`src/rtl/bcd_sevenseg_scan.sv`:
```
// -----------------------------------------------------------------------------
// bcd_sevenseg_scan
//   Display stage for a 3-digit BCD counter. The three digits are
//   time-multiplexed onto one shared 7-segment bus with three digit enables.
//   All three inputs are snapshotted together once per scan frame, so a
//   displayed number never mixes digits from two different counter values.
//   seg/an are registered and can drive board pins directly.
//
// Parameters
//   REFRESH_DIV  clk cycles each digit stays enabled (>= 1)
//   ACTIVE_LOW   1: seg/an active-low (common anode), 0: active-high
//
// Ports
//   clk         in   1  system clock, rising edge
//   rst         in   1  synchronous active-high reset
//   units       in   4  BCD digit 0
//   tens        in   4  BCD digit 1
//   hundreds    in   4  BCD digit 2
//   seg         out  7  segments {g,f,e,d,c,b,a}
//   an          out  3  digit enables {hundreds,tens,units}
//   frame_done  out  1  one-cycle pulse, snapshot taken and a new frame starts
//
// Configuration macro
//   LEADING_ZERO_BLANK_EN  when defined, a zero hundreds digit is blanked and
//                          a zero tens digit is blanked if hundreds is also
//                          zero. Units is always shown. Slot timing unchanged.
// -----------------------------------------------------------------------------
module bcd_sevenseg_scan #(
  parameter int REFRESH_DIV = 100000,
  parameter bit ACTIVE_LOW  = 1'b1
) (
  input  logic       clk,
  input  logic       rst,
  input  logic [3:0] units,
  input  logic [3:0] tens,
  input  logic [3:0] hundreds,
  output logic [6:0] seg,
  output logic [2:0] an,
  output logic       frame_done
);

  // A one-cycle slot still needs a 1-bit counter so the width never hits zero.
  localparam int               CNT_W   = (REFRESH_DIV > 1) ? $clog2(REFRESH_DIV) : 1;
  localparam logic [CNT_W-1:0] CNT_MAX = CNT_W'(REFRESH_DIV - 1);
  localparam logic [CNT_W-1:0] CNT_ONE = CNT_W'(1);
  localparam logic [CNT_W-1:0] CNT_ZERO = CNT_W'(0);

  // Pin levels that mean "nothing lit".
  localparam logic [6:0] SEG_OFF = ACTIVE_LOW ? 7'h7F : 7'h00;
  localparam logic [2:0] AN_OFF  = ACTIVE_LOW ? 3'b111 : 3'b000;

  typedef enum logic [1:0] {
    S_U = 2'd0,
    S_T = 2'd1,
    S_H = 2'd2
  } state_t;

  // BCD to segment pattern, active-high view {g,f,e,d,c,b,a}.
  // Codes 10..15 are not BCD and show a dash so a corrupted digit is visible.
  function automatic logic [6:0] bcd_to_seg(input logic [3:0] digit);
    logic [6:0] pat;
    case (digit)
      4'd0:    pat = 7'h3F;
      4'd1:    pat = 7'h06;
      4'd2:    pat = 7'h5B;
      4'd3:    pat = 7'h4F;
      4'd4:    pat = 7'h66;
      4'd5:    pat = 7'h6D;
      4'd6:    pat = 7'h7D;
      4'd7:    pat = 7'h07;
      4'd8:    pat = 7'h7F;
      4'd9:    pat = 7'h6F;
      default: pat = 7'h40;
    endcase
    return pat;
  endfunction

  logic [CNT_W-1:0] cnt_r;
  logic             tick_s;
  state_t           state_r;
  state_t           state_nxt_s;
  logic [3:0]       snap_u_r;
  logic [3:0]       snap_t_r;
  logic [3:0]       snap_h_r;
  logic             capture_s;
  logic [3:0]       digit_s;
  logic [2:0]       onehot_s;
  logic             blank_s;
  logic             blank_t_s;
  logic             blank_h_s;
  logic [6:0]       seg_nxt_s;
  logic [2:0]       an_nxt_s;
  logic [6:0]       seg_r;
  logic [2:0]       an_r;
  logic             frame_done_r;

  assign tick_s    = (cnt_r == CNT_MAX);
  // The last tick of the hundreds slot closes the frame; that is the only
  // edge at which the live inputs are sampled.
  assign capture_s = tick_s && (state_r == S_H);

  // Slot prescaler: counts 0..REFRESH_DIV-1 and wraps.
  always_ff @(posedge clk) begin
    if (rst) begin
      cnt_r <= CNT_ZERO;
    end else if (tick_s) begin
      cnt_r <= CNT_ZERO;
    end else begin
      cnt_r <= cnt_r + CNT_ONE;
    end
  end

  // Scan state register.
  always_ff @(posedge clk) begin
    if (rst) begin
      state_r <= S_U;
    end else begin
      state_r <= state_nxt_s;
    end
  end

  // Next-state logic: units -> tens -> hundreds, one step per slot tick.
  always_comb begin
    state_nxt_s = state_r;
    if (tick_s) begin
      case (state_r)
        S_U:     state_nxt_s = S_T;
        S_T:     state_nxt_s = S_H;
        S_H:     state_nxt_s = S_U;
        default: state_nxt_s = S_U;
      endcase
    end else begin
      state_nxt_s = state_r;
    end
  end

  // Frame snapshot of the three input digits.
  always_ff @(posedge clk) begin
    if (rst) begin
      snap_u_r <= 4'd0;
      snap_t_r <= 4'd0;
      snap_h_r <= 4'd0;
    end else if (capture_s) begin
      snap_u_r <= units;
      snap_t_r <= tens;
      snap_h_r <= hundreds;
    end else begin
      snap_u_r <= snap_u_r;
      snap_t_r <= snap_t_r;
      snap_h_r <= snap_h_r;
    end
  end

`ifdef LEADING_ZERO_BLANK_EN
  // Only a true zero blanks; a non-BCD code counts as nonzero.
  assign blank_h_s = (snap_h_r == 4'd0);
  assign blank_t_s = (snap_h_r == 4'd0) && (snap_t_r == 4'd0);
`else
  assign blank_h_s = 1'b0;
  assign blank_t_s = 1'b0;
`endif

  // Output decode: pick the slot's digit and enable, then apply polarity.
  always_comb begin
    digit_s   = 4'd0;
    onehot_s  = 3'b000;
    blank_s   = 1'b1;
    seg_nxt_s = SEG_OFF;
    an_nxt_s  = AN_OFF;
    case (state_r)
      S_U: begin
        digit_s  = snap_u_r;
        onehot_s = 3'b001;
        blank_s  = 1'b0;
      end
      S_T: begin
        digit_s  = snap_t_r;
        onehot_s = 3'b010;
        blank_s  = blank_t_s;
      end
      S_H: begin
        digit_s  = snap_h_r;
        onehot_s = 3'b100;
        blank_s  = blank_h_s;
      end
      default: begin
        digit_s  = 4'd0;
        onehot_s = 3'b000;
        blank_s  = 1'b1;
      end
    endcase
    if (blank_s) begin
      seg_nxt_s = SEG_OFF;
      an_nxt_s  = AN_OFF;
    end else if (ACTIVE_LOW) begin
      seg_nxt_s = ~bcd_to_seg(digit_s);
      an_nxt_s  = ~onehot_s;
    end else begin
      seg_nxt_s = bcd_to_seg(digit_s);
      an_nxt_s  = onehot_s;
    end
  end

  // Registered pin drivers; they lag the scan state by one cycle.
  always_ff @(posedge clk) begin
    if (rst) begin
      seg_r        <= SEG_OFF;
      an_r         <= AN_OFF;
      frame_done_r <= 1'b0;
    end else begin
      seg_r        <= seg_nxt_s;
      an_r         <= an_nxt_s;
      frame_done_r <= capture_s;
    end
  end

  assign seg        = seg_r;
  assign an         = an_r;
  assign frame_done = frame_done_r;

endmodule

```
`config.mk`:
```
export PLATFORM = ihp-sg13g2
export DESIGN_NAME = bcd_sevenseg_scan
export DESIGN_NICKNAME = d
export VERILOG_FILES = /design/src/rtl/bcd_sevenseg_scan.sv
export SDC_FILE = /design/constraint.sdc
export NUM_CORES = 1
export LEC_CHECK = 0
export BUFFER_PORTS_ARGS = -buffer_cell sg13g2_buf_2
export CORE_MARGIN = 20
export CORE_UTILIZATION = 58
export DETAILED_ROUTE_END_ITERATION = 12
export GPL_ROUTABILITY_DRIVEN = 0
export PLACE_DENSITY_LB_ADDON = 0.05
export SLEW_MARGIN = 20
export SYNTH_ARGS = -nofsm -noshare
export SYNTH_HDL_FRONTEND = slang
export SYNTH_SLANG_ARGS = --single-unit
```
`constraint.sdc`:
```
create_clock -name clk -period 2.63 [get_ports clk]
set_clock_uncertainty 0.2 [all_clocks]
set_input_delay 0.1315 -clock clk [delete_from_list [all_inputs] [get_ports clk]]
set_output_delay 0.1315 -clock clk [all_outputs]
set_load 0.005 [all_outputs]
```
==> impl_metrics.yaml, run 1 <==
floorplanning:
  io_pins: 25
  die_area_um2: 14150
  core_area_um2: 5951
  floorplan.initialDensity_pct: 60.73
  number_of_core_rows: 20
  die_h_um: 118.9
  number_of_tap_cells_inserted: 0
  die_w_um: 118.9
place:
  port_buffers: 24
  dpl.hpwl_mm: 3.781
  placed_cell_area_um2: 4111
cts:
  clk_root_buffer_cell: "sg13g2_buf_4"
  cts_max_level: 3
  tritoncts_clock_tree: "done"
  cts.clk_slew.worst_paths_ns: 0.04
  worst_skew_pair_latency_ns: 0.22
  post-cts-setup-buffers: 0
  numClockSinks: 42
  cts_inserted_buffers: 9
  clock_path_buffers: 2
drt:
  routedLengthmetal2_mm: 2.656
  postRouteAntennaNets: 0
  routed-wl-metal3_mm: 2.358
  drcViolationCount: 0
  wl_metal4_um: 36
  route.vias.total: 1364
  drt-vias-per-instance: 4.803
  avgRoutedWirePerCell_um: 17.79
  drt_pass1_iterations: 4
  detail_route.iter0.violations: 17
  finalWirelength_mm: 5.051
sta:
  post-route-period-util_pct: 71.73
  endpoints_failing_hold: 0
  finalHoldWorstSlack_ns: 0.1261
  number_of_max_fanout_violations_in_the_final_report: 0
  final_max_tran_viols: 0
  worst_slew_pin_slew_ns: 0.3210
  grt_setup_unrepaired: "false"
  fmax_mhz: 530.1
  period_minus_slack_ns: 1.886
  finalSetupViolCount: 0
  slew_headroom_pct: 87.20
  final_total_negative_setup_slack_ns: 0
grt:
  antenna_found_initial: 0
  pin_count_of_the_biggest_net_entering_global_routing: 9
  grt-ovfl-total: 0
  globalRoute.busiestLayer: "Metal2"
  grtUsageTotal_pct: 5.360
  grt_util_metal3_pct: 8.822
  first_global_vias: 1445
  grt.metal2_usage_pct: 13.17
  grt_first_pass_wirelength_mm: 8.316
  grtUsagemetal4_pct: 0
synthesis:
  multiplexer_share_of_the_synthesized_area_pct: 8.133
  synthTopCellsByCount: "42 x sg13g2_dfrbpq_1, 23 x sg13g2_nor2_1, 18 x sg13g2_nor2b_1"
  synth_warnings: 1
  synth_cell_types: 26
  netlist_area_pre_place_um2: 3614
  post_synth_inst_count: 191
  yosys.area_share.simple_pct: 19.73
  synthDominantAreaCellType: "sg13g2_dfrbpq_1"
  number_of_flip_flops_and_latches_in_the_synthesized_netlist: 42
  syn-mean-instance-area_um2: 18.92
  main_combinational_cell_family_by_area_after_synthesis: "simple AND/OR/NAND/NOR gates"
  synth_compound_gate_area_share_pct: 5.015
  synth.area.top_cells: "sg13g2_dfrbpq_1 57%, sg13g2_mux2_1 7.0%, sg13g2_nor2_1 4.6%, sg13g2_nor2b_1 4.5%, sg13g2_xnor2_1 3.6%"
  synthXorXnorAreaFrac_pct: 6.828
  synth_ff_type: "sg13g2_dfrbpq_1"
  yosys.cell_count.top_type: "sg13g2_dfrbpq_1"
  synth_seq_area_share_pct: 56.93
  netlist.area_leader.share_pct: 56.93
worst_setup_path:
  timing.critical_path.arrival_ns: 1.80
  critical_path.top_delay_family: "simple AND/OR/NAND/NOR gates"
  crit_required_ns: 2.54
  timing.reg2reg.setup_slack_ns: 0.74
  worst_setup_path_end_kind: "register"
  critPathKind: "reg -> reg"
  timing.critical_path.slowest_stage_cell: "sg13g2_nor4_2"
  cp-start-kind: "register"
  worstPathBufferInverterCount: 1
  critical_path.max_fanout: 8
  cp_cell_sequence: "nand4_1 > or2_1 > nor4_2 > buf_1 > mux2_1 > nor2b_1"
  crit_path_max_incr_delay_ns: 0.30
power:
  cell_internal_pwr_uw: 1017
  cellLeakagePower_uw: 0.1168
  power_density_nw_per_um2: 262.7
  power.total_uw: 1179
  worst_ir_drop_vdd_uv: 4259
  power_switching_share_pct: 13.72
  power.clock.fraction_pct: 23.0
  p_seq_share_pct: 73.3
  comb_power_share_pct: 3.6
  power.switching_uw: 161.8
cells_and_area:
  layout-drive-gt1-share_pct: 12.68
  count_of_antenna_diodes_in_the_layout: 0
  area.growth.synth_to_final_pct: 24.15
  postLayoutCellArea_um2: 4487
  number_of_filler_instances_in_the_final_layout: 262
  multi_input_area_um2: 1435
  final_nets: 294
  seqCellArea_um2: 2058
job:
  max_cap_violations: 0
worst_hold_path:
  min-delay-path-class: "reg -> reg"
status:
  run_status: "finished clean"
[final cells by class]
cell class	instances	share of cell area (%)
inverters	7	0.8492
multi-input cells	133	31.99
flip-flops and latches	42	45.86
repair buffers	45	10.88
clock inverters	6	0.7279
clock buffers	9	2.911
tie cells	42	6.793
[through the flow]
| stage | worst slack (ns) | util (%) | cells |
|---|---|---|---|
| 6_report | 0.7436 | 75.40 | 284 |
| 5_1_grt | 0.5762 | 75.40 | 284 |
| 4_1_cts | 0.7231 | 75.40 | 284 |
| 3_5_place_dp | 0.7362 | 69.09 | 256 |
| 3_3_place_gp | 0.8202 | 69.09 | 256 |
| 2_1_floorplan | 1.100 | - | 232 |
[registers in the layout, summed over array words and instances, names as in the netlist]
name / flops
an: 3
cnt_r: 17
frame_done: 1
seg: 7
snap_h_r: 4
snap_t_r: 4
snap_u_r: 4
state_r: 2
[per-layer routing]
metal | up-vias | share of wire (%)
Metal4 | 0 | 0.71
Metal1 | 811 | -
Metal2 | 549 | 53
Metal3 | 4 | 47
Metal5 | - | 0
[cell usage in the layout, fill, tap and decap left out, types with 8 or more instances in the layout]
| cell type | Yosys | layout |
|---|---|---|
| sg13g2_nor2b_1 | 18 | 18 |
| sg13g2_tiehi | 1 | 42 |
| sg13g2_nand2_1 | 11 | 11 |
| sg13g2_nor2_1 | 23 | 23 |
| sg13g2_xnor2_1 | 9 | 9 |
| sg13g2_dlygate4sd3_1 | 0 | 13 |
| sg13g2_mux2_1 | 14 | 14 |
| sg13g2_dfrbpq_1 | 42 | 42 |
| sg13g2_buf_1 | 6 | 8 |
| sg13g2_buf_2 | 1 | 24 |
| sg13g2_o21ai_1 | 9 | 9 |
| sg13g2_buf_4 | 0 | 9 |
| sg13g2_xor2_1 | 8 | 8 |
| sg13g2_inv_1 | 7 | 13 |
[worst paths after layout]
| kind | from | endpoint | depth (start not counted) |
|---|---|---|---|
| setup / recovery | cnt_r[0] | snap_t_r[2] | 6 |
| hold reg to reg | cnt_r[0] | cnt_r[0] | 1 |
| hold / removal | cnt_r[0] | cnt_r[0] | 1 |
| setup reg to reg | cnt_r[0] | snap_t_r[2] | 6 |
[repair_timing]
action                    4_1_cts  5_1_grt
resized for setup               0        0
hold buffers                   13        0
hold endpoints to repair       15        0
[logic make-up (layout without fill, tap and decap cells)]
group	Yosys count	after routing
flops	42	42
mux	16	16
other cells	1	42
simple gates	81	81
buf+inv	15	67
xor+xnor	17	17
compound gates	19	19
[power by group through the flow]
stage          logic (uW)  clock network, uW  registers, uW
3_5_place_dp         30.4                  0            875
6_report             43.0                271            864
4_1_cts              42.1                280            864
3_3_place_gp         30.3                  0            875
5_1_grt              48.5                302            864
2_1_floorplan        16.0                  0            875
No activity file was read; power rests on OpenSTA's default activity.
==> run 2: changes to the inputs <==
--- a/config.mk
+++ b/config.mk
@@ -5,9 +5,10 @@
 export SDC_FILE = /design/constraint.sdc
 export NUM_CORES = 1
 export LEC_CHECK = 0
+export ABC_AREA = 1
 export BUFFER_PORTS_ARGS = -buffer_cell sg13g2_buf_2
 export CORE_MARGIN = 20
-export CORE_UTILIZATION = 58
+export CORE_UTILIZATION = 57
 export DETAILED_ROUTE_END_ITERATION = 12
 export GPL_ROUTABILITY_DRIVEN = 0
 export PLACE_DENSITY_LB_ADDON = 0.05
==> constraint.sdc (replaced) <==
create_clock -name clk -period 1.89 [get_ports clk]
set_clock_uncertainty 0.2 [all_clocks]
set_input_delay 0.0945 -clock clk [delete_from_list [all_inputs] [get_ports clk]]
set_output_delay 0.0945 -clock clk [all_outputs]
set_load 0.005 [all_outputs]
==> run 2 against run 1 <==
Synthesized cell count is 15% higher. Synthesized area shrank 4.2%. Cell count up 12%. Critical path type unchanged. Worst setup slack worse by 0.57 ns. Total power grew 39%. Sequential share of layout area is 1.1 points higher. Fmax rose by 9.9%. Count of clock-buffer cells in the layout unchanged. Utilization grew 3.1 points. Non-clock buffer count stayed put. Critical path depth is 4 higher. Final area shrank 2.3%.
==> impl_metrics.yaml, run 2 <==
grt:
  antenna_found_initial: 0
  first_global_vias: 1545
  grt-ovfl-total: 0
  grt_first_pass_wirelength_mm: 8.596
  grtUsageTotal_pct: 5.486
  pin_count_of_the_biggest_net_entering_global_routing: 9
sta:
  worst_slew_pin_slew_ns: 0.2333
  final_max_tran_viols: 0
  slew_headroom_pct: 90.70
  finalSetupViolCount: 0
  final_total_negative_setup_slack_ns: 0
  period_minus_slack_ns: 1.716
  grt_setup_unrepaired: "false"
  fmax_mhz: 582.8
  post-route-period-util_pct: 90.79
  number_of_max_fanout_violations_in_the_final_report: 0
  endpoints_failing_hold: 0
drt:
  finalWirelength_mm: 5.172
  drt-vias-per-instance: 4.883
  route.vias.total: 1548
  postRouteAntennaNets: 0
  drt_pass1_iterations: 4
  detail_route.iter0.violations: 42
  avgRoutedWirePerCell_um: 16.32
  drcViolationCount: 0
cts:
  tritoncts_clock_tree: "done"
  cts.clk_slew.worst_paths_ns: 0.05
  cts_max_level: 3
  numClockSinks: 42
  clock_path_buffers: 2
  clk_root_buffer_cell: "sg13g2_buf_4"
  cts_inserted_buffers: 9
  worst_skew_pair_latency_ns: 0.22
cells_and_area:
  area.growth.synth_to_final_pct: 26.62
  post_layout_nonfiller_instances: 317
  final_cell_mix: "46 x sg13g2_inv_1, 42 x sg13g2_dfrbpq_1, 42 x sg13g2_tiehi"
  final_nets: 327
  largest_register_ffs: 17
  number_of_filler_instances_in_the_final_layout: 226
  largest_register: "cnt_r"
  commonest_non_fill_non_tap_cell_in_the_layout: "sg13g2_inv_1"
  layout-drive-gt1-share_pct: 12.93
  count_of_antenna_diodes_in_the_layout: 0
power:
  power_density_nw_per_um2: 374.5
  cellLeakagePower_uw: 0.1004
  worst_ir_drop_vdd_uv: 2639
synthesis:
  yosys.cell_count.top_type: "sg13g2_dfrbpq_1"
  netlist_area_pre_place_um2: 3462
  synth.area.top_cells: "sg13g2_dfrbpq_1 59%, sg13g2_nand2_1 6.5%, sg13g2_nor2_1 6.5%, sg13g2_inv_1 6.3%, sg13g2_a21oi_1 4.7%"
  synth_ff_type: "sg13g2_dfrbpq_1"
  post_synth_inst_count: 220
  syn-mean-instance-area_um2: 15.74
  synth_seq_area_share_pct: 59.44
  synth_cell_types: 22
  number_of_flip_flops_and_latches_in_the_synthesized_netlist: 42
  synthTopCellsByCount: "42 x sg13g2_dfrbpq_1, 40 x sg13g2_inv_1, 31 x sg13g2_nand2_1, 31 x sg13g2_nor2_1, 18 x sg13g2_a21oi_1"
  synth_warnings: 1
  synthDominantAreaCellType: "sg13g2_dfrbpq_1"
  netlist.area_leader.share_pct: 59.44
worst_hold_path:
  worst_hold_path.num_cells: 2
  min-delay-path-class: "reg -> reg"
worst_setup_path:
  worstRegToRegCells: 10
  critPathKind: "reg -> reg"
  timing.reg2reg.setup_slack_ns: 0.17
  worst_setup_path_end_kind: "register"
  cp_cell_sequence: "nand2_2 > nor3_2 > nand4_1 > nor3_2 > nand4_1 > buf_2 > nor3_2 > nand2_2 > nand2b_2 > nor2b_2"
  crit_required_ns: 1.80
  cp-start-kind: "register"
  critical_path.max_fanout: 5
  timing.critical_path.slowest_stage_cell: "sg13g2_dfrbpq_1"
  crit_path_max_incr_delay_ns: 0.21
  timing.critical_path.arrival_ns: 1.62
  worst_path_most_repeated_cell: "sg13g2_nor3_2"
place:
  dpl.hpwl_mm: 3.923
  port_buffers: 24
  post-place-cells: 286
status:
  run_status: "finished clean"
job:
  max_cap_violations: 0
floorplanning:
  number_of_tap_cells_inserted: 0
  die_w_um: 117.9
  core_area_um2: 5585
  io_pins: 25
  number_of_core_rows: 19
  floorplan.initialDensity_pct: 61.99
  die_h_um: 117.9
  die_area_um2: 13910
-- run 2: changes by cell type in the layout (fill, tap and decap cells not counted), moves of 3 or more --
cell | before | now
sg13g2_nor3_1 | 2 | 11
sg13g2_nor2b_1 | 18 | 2
sg13g2_mux2_1 | 14 | 0
sg13g2_nor2_1 | 23 | 31
sg13g2_xor2_1 | 8 | 0
sg13g2_or3_1 | 3 | 0
sg13g2_inv_1 | 13 | 46
sg13g2_o21ai_1 | 9 | 17
sg13g2_a21oi_1 | 5 | 18
sg13g2_nor3_2 | 0 | 3
sg13g2_xnor2_1 | 9 | 1
sg13g2_nand2_1 | 11 | 31
-- run 2: critical path, delay by kind of cell (launching register included) --
kind,cells,cell delay [ns]
flops,1,0.21
simple gates,9,1.07
buf+inv,1,0.12
-- run 2: logic make-up (layout without fill, tap and decap cells) --
family                    after synthesis  after routing  synth area share (%)
other                                   1             42                0.2097
xor gates and xnor gates                1              1                0.4193
buffers and inverters                  44            100                 7.128
AOI/OAI and AO/OA                      39             39                 10.48
DFF                                    42             42                 59.44
and+or+nand+nor                        93             93                 22.33
-- run 2: report_power, final --
group	switching (uW)	total [uW]	internal, uW
logic	30.6	61.0	30.3
registers	2.71	1200	1200
clock network	196	380	184
total	229	1640	1410
-- run 2: through the flow --
stage | power, uW | setup slack (ns) | area, um2 | util, % | hold WS, ns
3_3_place_gp | 1258 | 0.2229 | 3984 | 71.35 | 0.06515
4_1_cts | 1651 | 0.1242 | 4360 | 78.07 | 0.09456
3_5_place_dp | 1258 | 0.1286 | 3984 | 71.35 | 0.07114
5_1_grt | 1688 | 0.01312 | 4384 | 78.49 | 0.1061
2_1_floorplan | 1238 | 0.3469 | 3759 | - | -0.04678
6_report | 1642 | 0.1740 | 4384 | 78.49 | 0.09153
-- run 2: final timing paths --
check | from | endpoint
hold / removal | snap_u_r[2] | snap_u_r[2]
setup / recovery | cnt_r[0] | cnt_r[16]
hold reg to reg | snap_u_r[2] | snap_u_r[2]
setup reg to reg | cnt_r[0] | cnt_r[16]
-- run 2: repair_timing --
action,in CTS,in global routing
endpoints found under the hold margin,21,0
hold buffers,13,0
gates resized for setup,0,0
endpoints found under the setup margin,0,3
setup buffers,0,3
-- run 2: layout make-up --
class | count | area (um2) | share of cell area, %
clock inverter | 6 | 32.66 | 0.7450
sequential | 42 | 2058 | 46.94
inverter | 40 | 217.7 | 4.967
tie | 42 | 304.8 | 6.954
multi-input combinational | 133 | 1150 | 26.24
clock buffer | 9 | 130.6 | 2.980
timing repair buffer | 45 | 489.9 | 11.18
-- run 2: metal layers --
metal	vias up	global-route usage, %	wire length (um)
Metal4	0	0	72
Metal3	20	8.370	2241
Metal1	877	-	-
Metal2	651	14.33	2859
Metal5	-	0	0
==> run 3: changes to the inputs <==
--- a/config.mk
+++ b/config.mk
@@ -7,8 +7,7 @@
 export LEC_CHECK = 0
 export ABC_AREA = 1
 export BUFFER_PORTS_ARGS = -buffer_cell sg13g2_buf_2
-export CORE_MARGIN = 20
-export CORE_UTILIZATION = 57
+export CORE_UTILIZATION = 51
 export DETAILED_ROUTE_END_ITERATION = 12
 export GPL_ROUTABILITY_DRIVEN = 0
 export PLACE_DENSITY_LB_ADDON = 0.05
==> constraint.sdc (replaced) <==
create_clock -name clk -period 1.45 [get_ports clk]
set_clock_uncertainty 0.2 [all_clocks]
set_input_delay 0.0725 -clock clk [delete_from_list [all_inputs] [get_ports clk]]
set_output_delay 0.0725 -clock clk [all_outputs]
set_load 0.01 [all_outputs]
==> run 3 against run 2 <==
The run now ends with setup timing unresolved. Via count increased by 3.6%. Final area grew 4.3%. Combinational power up 41%. Cell count grew 4.7%. Worst hold slack better by 0.00060 ns. Sequential share of layout area decreased by 1.9 points. Count of clock-buffer cells in the layout is the same. Worst setup slack worse by 0.18 ns. Sequential cell count stayed put. Total power grew 31%. First-iteration DRC count fell by 4.8%. Sequential power increased by 31%. Critical endpoint unchanged.
==> impl_metrics.yaml, run 3 (synthesis results as in run 2) <==
cts:
  tritoncts_clock_tree: "done"
  clock_path_buffers: 2
  clk_root_buffer_cell: "sg13g2_buf_4"
  numClockSinks: 42
  cts_max_level: 3
  worst_skew_pair_latency_ns: 0.22
  cts_inserted_buffers: 9
  cts.clk_slew.worst_paths_ns: 0.05
cells_and_area:
  post_layout_nonfiller_instances: 332
  area.growth.synth_to_final_pct: 32.08
  final_nets: 342
  count_of_antenna_diodes_in_the_layout: 0
  commonest_non_fill_non_tap_cell_in_the_layout: "sg13g2_inv_1"
  largest_register_ffs: 17
  largest_register: "cnt_r"
  final_core_utilization_pct: 70.18
  seqCellArea_um2: 2061
  postLayoutCellArea_um2: 4572
  multi_input_area_um2: 1192
  layout-drive-gt1-share_pct: 18.07
  final_cell_mix: "43 x sg13g2_inv_1, 42 x sg13g2_tiehi, 40 x sg13g2_dfrbpq_1"
  number_of_filler_instances_in_the_final_layout: 323
grt:
  pin_count_of_the_biggest_net_entering_global_routing: 9
  grt_first_pass_wirelength_mm: 9.208
  first_global_vias: 1656
  grt-ovfl-total: 0
  antenna_found_initial: 0
  grtUsageTotal_pct: 5.956
power:
  power.clock.fraction_pct: 23.3
  p_seq_share_pct: 72.7
  power_density_nw_per_um2: 471.3
  comb_power_share_pct: 4.0
  cellLeakagePower_uw: 0.1433
  power.total_uw: 2155
  worst_ir_drop_vdd_uv: 3453
  power_switching_share_pct: 14.38
  power.switching_uw: 310.0
  cell_internal_pwr_uw: 1845
sta:
  post-route-period-util_pct: 100.2
  grt_setup_unrepaired: "true"
  slew_headroom_pct: 93.41
  final_max_tran_viols: 0
  fin_ws_ns: -0.002884
  finalSetupViolCount: 1
  number_of_max_fanout_violations_in_the_final_report: 0
  worst_slew_pin_slew_ns: 0.1652
  endpoints_failing_hold: 0
  fmax_mhz: 688.3
  period_minus_slack_ns: 1.453
floorplanning:
  floorplan.initialDensity_pct: 53.13
  die_h_um: 117.4
  core_area_um2: 6516
  number_of_core_rows: 21
  die_w_um: 117.4
  number_of_tap_cells_inserted: 0
  die_area_um2: 13780
  io_pins: 25
drt:
  postRouteAntennaNets: 0
  drt_pass1_iterations: 4
  drt-vias-per-instance: 4.831
  avgRoutedWirePerCell_um: 16.48
  routed-wl-metal3_mm: 2.381
  detail_route.iter0.violations: 40
  drcViolationCount: 0
  routedLengthmetal2_mm: 2.976
  route.vias.total: 1604
  finalWirelength_mm: 5.473
  wl_metal4_um: 106
worst_hold_path:
  min-delay-path-class: "reg -> reg"
  hp-start: "snap_h_r[2]"
worst_setup_path:
  critPathKind: "reg -> reg"
  crit_path_start: "cnt_r[2]"
  timing.critical_path.slowest_stage_cell: "sg13g2_dfrbpq_1"
  cp-start-kind: "register"
  critical_path.max_fanout: 4
  cp_cell_sequence: "inv_1 > nor3_2 > nand4_1 > nor3_2 > nand4_1 > nor3_2 > nand2_2 > nand2b_2 > nor2b_2"
  crit_path_max_incr_delay_ns: 0.19
  crit_required_ns: 1.35
  worst_setup_path_end_kind: "register"
  critical_path.reg2reg.startpoint: "cnt_r[2]"
  worst_path_most_repeated_cell: "sg13g2_nor3_2"
  timing.critical_path.arrival_ns: 1.36
place:
  placed_cell_area_um2: 4093
  post-place-cells: 300
  dpl.hpwl_mm: 4.069
  port_buffers: 24
  pre_cts_ws_ns: -0.03180
status:
  run_status: "finished with violations"
  failed_checks: "setup timing"
job:
  max_cap_violations: 0
-- run 3: cell type report --
cell class / instances / share of cell area (%)
clock buffers: 9 / 2.857
clock inverters: 6 / 0.7143
inverters: 40 / 4.881
multi-input cells: 133 / 26.07
flip-flops and latches: 42 / 45.08
tie cells: 42 / 6.667
repair buffers: 60 / 13.73
-- run 3: power by group through the flow --
stage	Combinational (uW)	Sequential [uW]	Clock, uW
finish	86.1	1570	503
global route	97.2	1560	572
CTS	81.9	1560	523
detailed placement	60.8	1580	0
global placement	59.5	1580	0
floorplan	29.8	1590	0
-- run 3: final timing paths --
| kind | end | slack (ns) | depth (start not counted) |
|---|---|---|---|
| max | cnt_r[16] | -0.003 | 9 |
| min | snap_h_r[2] | 0.09 | 2 |
| max reg2reg | cnt_r[16] | -0.003 | 9 |
| min reg2reg | snap_h_r[2] | 0.09 | 2 |
-- run 3: repair_timing --
action | in CTS | in global routing
hold endpoints to repair | 17 | 0
setup endpoints to repair | 13 | 31
hold buffers | 13 | 0
resized for setup | 1 | 18
setup buffers | 0 | 6
-- run 3: per-stage QoR --
| step | hold slack (ns) | TNS (ns) |
|---|---|---|
| finish | 0.09213 | -0.002884 |
| global route | 0.1132 | -0.3846 |
| CTS | 0.07288 | -0.01483 |
| detailed placement | 0.05007 | -0.1611 |
| global placement | 0.04866 | 0 |
| floorplan | -0.06878 | -0.1335 |
-- run 3: critical path: cells and delay by family (launching register included) --
kind          cells  cell delay, ns
buf+inv           1            0.05
simple gates      8            0.90
flops             1            0.19
-- run 3: layer usage --
metal   vias to the layer above  part of all wire [%]  global-route usage (%)
Metal3                       18                    44                   9.084
Metal4                        3                   1.9                       0
Metal2                      670                    54                   15.57
Metal1                      913                     -                       -
Metal5                        -                  0.15                       0
